## config.mk

```make
export PLATFORM = ihp-sg13g2
export DESIGN_NAME = lane_spawner_flat
export DESIGN_NICKNAME = d
export VERILOG_FILES = /design/src/rtl/lane_spawner_if.sv /design/src/rtl/lane_spawner.sv /design/src/flat_wrapper.sv
export SDC_FILE = /design/constraint.sdc
export NUM_CORES = 1
export LEC_CHECK = 0
export BUFFER_PORTS_ARGS = -buffer_cell sg13g2_buf_2
export CORE_UTILIZATION = 57
export DETAILED_ROUTE_END_ITERATION = 12
export MAX_ROUTING_LAYER = Metal4
export PLACE_DENSITY = 0.9
export SLEW_MARGIN = 20
export SYNTH_ARGS = -nofsm -noshare
export SYNTH_HDL_FRONTEND = slang
export SYNTH_SLANG_ARGS = --single-unit
```

## constraint.sdc

```tcl
create_clock -name clk -period 1.62 [get_ports clk]
set_input_delay 0 -clock clk [delete_from_list [all_inputs] [get_ports clk]]
set_output_delay 0 -clock clk [all_outputs]
set_load 0.005 [all_outputs]
```

## src/rtl/lane_spawner_if.sv

```systemverilog
// lane_spawner_if: control inputs and lane outputs exchanged between the game core and lane_spawner
interface lane_spawner_if #(
  parameter int WIDTH = 16,
  parameter int COLS  = 16
);
  logic             enable;
  logic             clear;
  logic [3:0]       density;
  logic [WIDTH-1:0] rnd;
  logic [COLS-1:0]  lane;
  logic             step;
  logic             spawn;
  modport master (output enable, clear, density, rnd, input lane, step, spawn);
  modport slave  (input enable, clear, density, rnd, output lane, step, spawn);
endinterface

```

## src/rtl/lane_spawner.sv

```systemverilog
// lane_spawner: divides clk to a lane step rate and scrolls a lane of cars whose gaps/lengths come from a random word
module lane_spawner #(
  parameter int WIDTH    = 16,
  parameter int COLS     = 16,
  parameter int TICK_DIV = 25_000_000,
  parameter int MIN_GAP  = 2,
  parameter int MAX_LEN  = 3,
  parameter int DIR      = 0
) (
  input logic          clk,
  input logic          reset,
  lane_spawner_if.slave bus
);
  localparam int TW = $clog2(TICK_DIV);
  localparam int GW = $clog2(MIN_GAP + 1);
  typedef enum logic {GAP, CAR} state_t;
  state_t          state, state_n;
  logic [TW-1:0]   tick_cnt;
  logic [GW-1:0]   gap_cnt, gap_n;
  logic [2:0]      car_cnt, car_cnt_n, car_len, car_len_n, len_r;
  logic [COLS-1:0] lane_q, lane_n;
  logic            step_q, spawn_q, spn, inj, last, step_edge;
  assign last      = tick_cnt == TW'(TICK_DIV - 1);
  assign step_edge = bus.enable && last;
  assign len_r     = {1'b0, bus.rnd[5:4]} + 3'd1;
  assign lane_n    = (DIR != 0) ? {lane_q[COLS-2:0], inj} : {inj, lane_q[COLS-1:1]};
  assign bus.lane  = lane_q;
  assign bus.step  = step_q;
  assign bus.spawn = spawn_q;
  always_comb begin
    state_n   = state;
    gap_n     = gap_cnt;
    car_cnt_n = car_cnt;
    car_len_n = car_len;
    inj       = 1'b0;
    spn       = 1'b0;
    if (state == GAP) begin
      if (gap_cnt < GW'(MIN_GAP)) gap_n = gap_cnt + GW'(1);
      else if (bus.rnd[3:0] < bus.density) begin
        inj       = 1'b1;
        spn       = 1'b1;
        state_n   = CAR;
        car_cnt_n = 3'd1;
        car_len_n = (len_r > 3'(MAX_LEN)) ? 3'(MAX_LEN) : len_r;
      end
    end else if (car_cnt < car_len) begin
      inj       = 1'b1;
      car_cnt_n = car_cnt + 3'd1;
    end else begin
      state_n = GAP;
      gap_n   = GW'(1);
    end
  end
  always_ff @(posedge clk or negedge reset) begin
    if (!reset) begin
      lane_q   <= '0;
      step_q   <= 1'b0;
      spawn_q  <= 1'b0;
      tick_cnt <= '0;
      state    <= GAP;
      gap_cnt  <= '0;
      car_cnt  <= 3'd0;
      car_len  <= 3'd1;
    end else if (bus.clear) begin
      lane_q   <= '0;
      step_q   <= 1'b0;
      spawn_q  <= 1'b0;
      tick_cnt <= '0;
      state    <= GAP;
      gap_cnt  <= '0;
    end else begin
      step_q  <= step_edge;
      spawn_q <= step_edge && spn;
      if (bus.enable) tick_cnt <= last ? '0 : tick_cnt + TW'(1);
      if (step_edge) begin
        lane_q  <= lane_n;
        state   <= state_n;
        gap_cnt <= gap_n;
        car_cnt <= car_cnt_n;
        car_len <= car_len_n;
      end
    end
  end
endmodule

```

## src/flat_wrapper.sv

```systemverilog
// flat-port wrapper written by rule: the top's interface ports become plain ports
module lane_spawner_flat 
#(
  parameter int WIDTH    = 16,
  parameter int COLS     = 16,
  parameter int TICK_DIV = 25_000_000,
  parameter int MIN_GAP  = 2,
  parameter int MAX_LEN  = 3,
  parameter int DIR      = 0
)
  (clk, reset, bus_enable, bus_clear, bus_density, bus_rnd, bus_lane, bus_step, bus_spawn);
  lane_spawner_if #(.WIDTH(WIDTH), .COLS(COLS)) bus_i ();
  input logic clk;
  input logic reset;
  input wire logic [$bits(bus_i.enable)-1:0] bus_enable;
  input wire logic [$bits(bus_i.clear)-1:0] bus_clear;
  input wire logic [$bits(bus_i.density)-1:0] bus_density;
  input wire logic [$bits(bus_i.rnd)-1:0] bus_rnd;
  output wire logic [$bits(bus_i.lane)-1:0] bus_lane;
  output wire logic [$bits(bus_i.step)-1:0] bus_step;
  output wire logic [$bits(bus_i.spawn)-1:0] bus_spawn;
  assign bus_i.enable = bus_enable;
  assign bus_i.clear = bus_clear;
  assign bus_i.density = bus_density;
  assign bus_i.rnd = bus_rnd;
  assign bus_lane = bus_i.lane;
  assign bus_step = bus_i.step;
  assign bus_spawn = bus_i.spawn;
  lane_spawner #(.WIDTH(WIDTH), .COLS(COLS), .TICK_DIV(TICK_DIV), .MIN_GAP(MIN_GAP), .MAX_LEN(MAX_LEN), .DIR(DIR)) u_core (.clk(clk), .reset(reset), .bus(bus_i));
endmodule
```

## ihp-sg13g2_excerpts/config.mk

```make
# Excerpt of ihp-sg13g2/config.mk
# The design's config.mk overrides what is set with ?=.
export DONT_USE_CELLS += \
sg13g2_lgcp_1 \
sg13g2_sighold \
sg13g2_slgcp_1 \
sg13g2_dfrbp_2
export MIN_ROUTING_LAYER    ?= Metal2
export MAX_ROUTING_LAYER    ?= Metal5
```

## ihp-sg13g2_excerpts/tech.lef

```lef
# Excerpt of ihp-sg13g2/lef/sg13g2_tech.lef
LAYER Metal1
  TYPE ROUTING ;
  DIRECTION HORIZONTAL ;
  PITCH 0.42 ;
  WIDTH 0.16 ;
END Metal1
LAYER Metal2
  TYPE ROUTING ;
  DIRECTION VERTICAL ;
  PITCH 0.48 ;
  WIDTH 0.20 ;
END Metal2
LAYER Metal3
  TYPE ROUTING ;
  DIRECTION HORIZONTAL ;
  PITCH 0.42 ;
  WIDTH 0.20 ;
END Metal3
LAYER Metal4
  TYPE ROUTING ;
  DIRECTION VERTICAL ;
  PITCH 0.48 ;
  WIDTH 0.20 ;
END Metal4
LAYER Metal5
  TYPE ROUTING ;
  DIRECTION HORIZONTAL ;
  PITCH 0.42 ;
  WIDTH 0.20 ;
END Metal5
# Excerpt of ihp-sg13g2/lef/sg13g2_stdcell.lef
SITE CoreSite
  CLASS CORE ;
  SIZE 0.48 BY 3.78 ;
END CoreSite
```

## ihp-sg13g2_excerpts/setRC.tcl

```tcl
# Excerpt of ihp-sg13g2/setRC.tcl
# kohm/um and pF/um, for estimates until the routed wires are extracted.
set_layer_rc -layer Metal2 -resistance 2.53519E-03 -capacitance 1.69121E-04
set_layer_rc -layer Metal3 -resistance 1.54329E-03 -capacitance 1.82832E-04
set_layer_rc -layer Metal4 -resistance 6.31424E-04 -capacitance 1.66454E-04
set_layer_rc -layer Metal5 -resistance 6.84051E-04 -capacitance 8.57431E-05
set_wire_rc -signal -resistance 2.07259E-03 -capacitance 1.73072E-04
set_wire_rc -clock -resistance 2.48603E-03 -capacitance 1.44812E-04
```

## ihp-sg13g2_excerpts/cells.lib

```liberty
/* Excerpt of the cell library that the flow read, with its values unchanged. Cells: for some kinds
   of gate, the type with the most total area after synthesis. Some cells of the worst setup path
   after layout are included. Delay tables are given for some arcs of that path, cut to the rows and
   columns near its slews and loads. Further tables are examples, with their first few index points
   only. Everything else is left out. */
/* ihp-sg13g2/lib/sg13g2_stdcell_typ_1p20V_25C.lib */
library (sg13g2_stdcell_typ_1p20V_25C) {
  delay_model : table_lookup;
  capacitive_load_unit (1,pf);
  leakage_power_unit : "1pW";
  time_unit : "1ns";
  voltage_unit : "1V";
  nom_temperature : 25;
  nom_voltage : 1.2;
  operating_conditions (sg13g2_stdcell_typ_1p20V_25C) {
    process : 1;
    temperature : 25;
    voltage : 1.2;
  }
  lu_table_template (TIMING_DELAY_7x7ds1) {
    variable_1 : input_net_transition;
    variable_2 : total_output_net_capacitance;
  }
  power_lut_template (passive_POWER_7x1ds1) {
    variable_1 : input_transition_time;
  }
  cell (sg13g2_a21oi_1) {
    area : 9.072;
    cell_leakage_power : 114.477;
    pin (Y) {
      direction : "output";
      function : "!((A1*A2)+B1)";
      timing () {
        related_pin : "A2";
        timing_sense : negative_unate;
        timing_type : combinational;
        cell_rise (TIMING_DELAY_7x7ds1) {
          index_1 ("0.0186, 0.0966");
          index_2 ("0.001, 0.0234");
          values ( \
            "0.0549455, 0.186451", \
            "0.0831245, 0.219637" \
          );
        }
      }
    }
    pin (A1) {
      direction : "input";
      capacitance : 0.00301392;
    }
    pin (A2) {
      direction : "input";
      capacitance : 0.00304949;
    }
    pin (B1) {
      direction : "input";
      capacitance : 0.00287829;
    }
  }
  cell (sg13g2_buf_1) {
    area : 7.2576;
    pin (X) {
      direction : "output";
      function : "A";
      timing () {
        related_pin : "A";
        timing_sense : positive_unate;
        timing_type : combinational;
        cell_rise (TIMING_DELAY_7x7ds1) {
          index_1 ("0.0186, 0.0966");
          index_2 ("0.001, 0.0234, 0.039");
          values ( \
            "0.0497009, 0.115315, 0.158891", \
            "0.0829743, 0.149228, 0.192875" \
          );
        }
      }
    }
    pin (A) {
      direction : "input";
      capacitance : 0.00226339;
    }
  }
  cell (sg13g2_dfrbpq_1) {
    area : 48.9888;
    cell_leakage_power : 510.516;
    pin (Q) {
      direction : "output";
      function : "IQ";
      timing () {
        related_pin : "CLK";
        timing_sense : non_unate;
        timing_type : rising_edge;
        cell_rise (TIMING_DELAY_7x7ds1) {
          index_1 ("0.0186, 0.0966, 0.174");
          index_2 ("0.0234, 0.039");
          values ( \
            "0.221556, 0.264872", \
            "0.259702, 0.303134", \
            "0.28525, 0.328671" \
          );
        }
      }
    }
    pin (CLK) {
      direction : "input";
      capacitance : 0.00276968;
      internal_power () {
        rise_power (passive_POWER_7x1ds1) {
          index_1 ("0.0186, 0.0966");
          values ( \
            "0.0110468, 0.0106605" \
          );
        }
      }
    }
    pin (D) {
      direction : "input";
      capacitance : 0.00141962;
    }
    pin (RESET_B) {
      direction : "input";
      capacitance : 0.00508666;
    }
    ff (IQ,IQN) {
      clear : "RESET_B'";
      clocked_on : "CLK";
      next_state : "D";
    }
  }
  cell (sg13g2_nand2_1) {
    area : 7.2576;
    cell_leakage_power : 81.2456;
    pin (Y) {
      direction : "output";
      function : "!(A*B)";
      timing () {
        related_pin : "B";
        timing_sense : negative_unate;
        timing_type : combinational;
        cell_fall (TIMING_DELAY_7x7ds1) {
          index_1 ("0.0186, 0.0966");
          index_2 ("0.001, 0.0234");
          values ( \
            "0.0350609, 0.128175", \
            "0.0596944, 0.16506" \
          );
        }
      }
    }
    pin (A) {
      direction : "input";
      capacitance : 0.00288593;
    }
    pin (B) {
      direction : "input";
      capacitance : 0.00297812;
    }
  }
  cell (sg13g2_nor2_1) {
    area : 7.2576;
    cell_leakage_power : 82.9235;
    pin (Y) {
      direction : "output";
      function : "!(A+B)";
    }
    pin (A) {
      direction : "input";
      capacitance : 0.00304068;
    }
    pin (B) {
      direction : "input";
      capacitance : 0.00291906;
    }
  }
  cell (sg13g2_nor3_2) {
    area : 16.3296;
    pin (Y) {
      direction : "output";
      function : "!(A+B+C)";
      timing () {
        related_pin : "A";
        timing_sense : negative_unate;
        timing_type : combinational;
        cell_rise (TIMING_DELAY_7x7ds1) {
          index_1 ("0.0186, 0.0966, 0.174");
          index_2 ("0.001, 0.0468, 0.078");
          values ( \
            "0.0698204, 0.274513, 0.411829", \
            "0.0948904, 0.301871, 0.439684", \
            "0.109775, 0.323608, 0.461461" \
          );
        }
      }
    }
    pin (A) {
      direction : "input";
      capacitance : 0.00575969;
    }
    pin (B) {
      direction : "input";
      capacitance : 0.0057518;
    }
    pin (C) {
      direction : "input";
      capacitance : 0.00557185;
    }
  }
}
```

Cells and area after synthesis, for the excerpt's cell types
- cells by type (cell ; count ; area of all instances (µm²)):
    dfrbpq_1 ; 50 ; 2449.4
    nand2_1 ; 49 ; 355.6
    a21oi_1 ; 24 ; 217.7
    nor2_1 ; 20 ; 145.2
    buf_1 ; 13 ; 94.3
    nor3_2 ; 2 ; 32.7
    types not in the excerpt (23) ; 148 ; 1612.8
    total ; 306 ; 4907.8

Worst setup path after layout, arc by arc
Loads are pin plus wire capacitance. Wire resistance can move a delay away from a plain table lookup.
- path type: reg-to-reg
- clock arrival at the launching flip-flop: 0.2331 ns
- arcs (cell ; pins ; transitions ; input wire delay (ns) ; slew at the input (ns) ; fanout ; load (pF) ; cell delay (ns)):
    dfrbpq_1 ; CLK -> Q ; rise -> rise ; 0.0000 ; 0.0535 ; 7 ; 0.0324 ; 0.2632
    nor2b_1 ; B_N -> Y ; rise -> rise ; 0.0006 ; 0.1368 ; 1 ; 0.0040 ; 0.1343
    nand4_1 ; C -> Y ; rise -> fall ; 0.0000 ; 0.0635 ; 1 ; 0.0051 ; 0.1272
    buf_1 ; A -> X ; fall -> fall ; 0.0001 ; 0.0996 ; 5 ; 0.0294 ; 0.1562
    nor3_2 ; A -> Y ; fall -> rise ; 0.0002 ; 0.0971 ; 6 ; 0.0354 ; 0.2499
    buf_8 ; A -> X ; rise -> rise ; 0.0004 ; 0.2562 ; 8 ; 0.0355 ; 0.1515
    buf_1 ; A -> X ; rise -> rise ; 0.0003 ; 0.0406 ; 2 ; 0.0088 ; 0.0820
    nand2_1 ; B -> Y ; rise -> fall ; 0.0001 ; 0.0450 ; 1 ; 0.0050 ; 0.0608
    a21oi_1 ; A2 -> Y ; fall -> rise ; 0.0000 ; 0.0469 ; 1 ; 0.0034 ; 0.0794
- data arrival time: 1.5393 ns
- data required time: 1.7190 ns
- slack: 0.1797 ns

==> results.json <==
{
  "clock-sinks": 50,
  "path_clk_slew_ns": 0.05,
  "multi_input_area_um2": 2200,
  "final_nets": 389,
  "start_kind": "flop",
  "grt_pass1_wl_mm": 14.0,
  "numCtsBuffers": 9,
  "powerDensity_nw_per_um2": 423,
  "hpwl_mm": 6.63,
  "clock_power_share": 0.210,
  "htree_levels": 3,
  "fin_cells": 369,
  "setup_tns_ns": 0,
  "fin_worst_skew_ns": 0.00913,
  "grt.total_usage": 0.104,
  "yosysWarnings": 1,
  "cts_root_buf": "buf_4",
  "syn2layout_area_growth_pct": 11.4,
  "synthFlopType": "dfrbpq_1",
  "netlist_area_um2": 4910,
  "vias": 2379,
  "drt-pass1-iter-count": 4,
  "wl_per_cell_um": 22.9,
  "cts_tree": "built",
  "reg2regPathDepth": 8,
  "synth_cell_type_count": 29,
  "drv_fanout": 0,
  "rr_endpoint": "u_core.bus.lane[0]",
  "cts_resized": 0,
  "vias_per_cell": 6.45,
  "hp-start": "bus_rnd[4]",
  "r2r_start": "u_core.tick_cnt[14]",
  "critPathLaunch": "u_core.tick_cnt[14]",
  "clock_path_buffers": 2,
  "timing.final.crit_share": 0.889,
  "grt_antenna_before_repair": 0,
  "setup_viol": 0,
  "worstSetupPathType": "flop to flop",
  "seqPwrFrac": 0.738,
  "die_h_um": 128,
  "period_minus_slack_ns": 1.44,
  "endpoint": "u_core.bus.lane[0]",
  "power_switching_mw": 0.362,
  "nFillCells": 397,
  "grt_max_degree": 9,
  "cts_setup_buffers": 0,
  "netlist.area_leader.share": 0.499,
  "dieArea_um2": 16300,
  "synth.area.top_cells": "dfrbpq_1, nand2_1, nand4_1",
  "synth_seq_cells": 50,
  "slew_viol_final": 0,
  "grt_overflow": 0,
  "finalHoldViolCount": 0,
  "synth-seq-area-share": 0.499,
  "slew_headroom": 0.869,
  "comb_power_share": 0.053,
  "die_w_um": 128,
  "syn_inst": 306,
  "clk_latency_ns": 0.23,
  "n_antenna_cell": 0,
  "hold_class": "input port to flop",
  "rsz0062_at_grt": "no",
  "yosysTopAreaCell": "dfrbpq_1",
  "gp_congestion": 0.549,
  "worstSetupEndpointType": "flop",
  "max_freq_mhz": 694,
  "drive_above_1_share": 0.127,
  "required_ns": 1.72,
  "drcViolationCount": 0,
  "postSynthAreaPerCell_um2": 16.0,
  "drv_cap": 0,
  "p_sw_frac": 0.156,
  "status": "completed",
  "start_util": 0.587,
  "r2r_slack_ns": 0.18,
  "ant_nets": 0,
  "critPathMaxFanout": 8,
  "ios": 42,
  "p_int_mw": 1.95,
  "portBuffers": 31,
  "arrival_ns": 1.54,
  "p_leak_nw": 209,
  "tightest_slew_ns": 0.330,
  "coreArea_um2": 8360,
  "wl_mm": 8.45,
  "vdd_drop_max_mv": 2.86,
  "well_tap_count": 0,
  "grt_pass1_vias": 2360,
  "regArea_um2": 2450,
  "syn_nets": 330,
  "initialDrtViolationCount": 174,
  "rows": 24,
  "numPlacedInstances": 352
}
registers in the layout, summed over array words and instances (netlist names):
name	flops
u_core.gap_cnt	2
u_core.car_cnt	3
u_core.bus.step	1
u_core.tick_cnt	25
u_core.car_len	2
u_core.bus.lane	16
u_core.bus.spawn	1
timing repair:
| action | 4_1_cts | 5_1_grt |
|---|---|---|
| endpoints found under the hold margin | 3 | 0 |
| hold buffers | 2 | 0 |
| endpoints found under the setup margin | 0 | 0 |
cells in the mapped netlist, types with 4 or more instances:
cell type / number
nor2_1: 20
a22oi_1: 5
o21ai_1: 7
and2_1: 8
nand2_1: 49
buf_1: 13
a221oi_1: 5
nand3_1: 24
dfrbpq_1: 50
nor2b_1: 7
xor2_1: 9
or4_1: 4
a21oi_1: 24
and3_1: 8
xnor2_1: 4
and4_1: 7
nand4_1: 21
nor3_1: 5
inv_1: 15
power groups by stage:
stage               Combinational [mW]  Sequential (mW)  Clock [mW]
finish                           0.122             1.71       0.485
global route                     0.136             1.71       0.544
CTS                              0.121             1.71       0.496
detailed placement               0.118             1.73           0
global placement                 0.110             1.73           0
floorplan                       0.0628             1.73           0
cell usage in the layout (no fill, tap or decap), types with 4 or more instances in the layout:
| cell | synthesis | layout |
|---|---|---|
| o21ai_1 | 7 | 7 |
| xnor2_1 | 4 | 4 |
| a21oi_1 | 24 | 24 |
| inv_1 | 15 | 21 |
| nor3_1 | 5 | 5 |
| buf_2 | 2 | 32 |
| nand3_1 | 24 | 24 |
| xor2_1 | 9 | 9 |
| and3_1 | 8 | 8 |
| nor2_1 | 20 | 20 |
| and2_1 | 8 | 8 |
| dfrbpq_1 | 50 | 50 |
| buf_1 | 13 | 31 |
| a22oi_1 | 5 | 5 |
| or4_1 | 4 | 4 |
| buf_4 | 1 | 9 |
| nand2_1 | 49 | 49 |
| nand4_1 | 21 | 21 |
| nor2b_1 | 7 | 7 |
| a221oi_1 | 5 | 5 |
| and4_1 | 7 | 7 |
cell families after synthesis:
logic type,count (synthesis),synth area share
AO/OA/AOI/OAI,41,0.0831
XOR/XNOR,13,0.0384
buffers and inverters,33,0.0521
flip-flops,50,0.499
multiplexers,2,0.00739
AND/OR/NAND/NOR,167,0.320
worst min-delay path by stage:
stage / endpoint / slack (ns) / cells past startpoint
6_report: u_core.car_len[1] / 0.03 / 3
2_1_floorplan: u_core.bus.lane[0] / 0.1 / 0
4_1_cts: u_core.car_len[1] / 0.03 / 3
5_1_grt: u_core.car_len[1] / 0.02 / 3
3_3_place_gp: u_core.tick_cnt[8] / 0.20 / 1
3_5_place_dp: u_core.tick_cnt[8] / 0.20 / 1
through the flow:
stage	util	cell area (um^2)	power [mW]	setup WS, ns	hold slack, ns
6_report	0.654	5470	2.31	0.180	0.0312
5_1_grt	0.654	5470	2.39	0.0831	0.0223
4_1_cts	0.654	5470	2.32	0.209	0.0263
3_5_place_dp	0.631	5270	1.85	0.220	0.197
3_3_place_gp	0.631	5270	1.84	0.269	0.199
2_1_floorplan	-	4910	1.79	0.301	0.0970
layer usage:
layer   wire (um)  global-route usage  vias to the layer above
Metal2       4720               0.206                     1072
Metal1          -                   -                     1237
Metal5          0                   -                        -
Metal4        331             0.00176                        0
Metal3       3390               0.103                       70
worst max-delay path: stages, from the launching register on:
cell and delay, ns:
dfrbpq_1 0.26, nor2b_1 0.13, nand4_1 0.13, buf_1 0.16, nor3_2 0.25, buf_8 0.15
buf_1 0.08, nand2_1 0.06, a21oi_1 0.08
final cells by class:
| class | instances | area share |
|---|---|---|
| timing repair buffer | 66 | 0.105 |
| clock inverter | 6 | 0.00597 |
| clock buffer | 9 | 0.0239 |
| sequential | 50 | 0.448 |
| inverter | 15 | 0.0149 |
| multi-input combinational | 223 | 0.403 |
(Power assumes the default switching activity.)
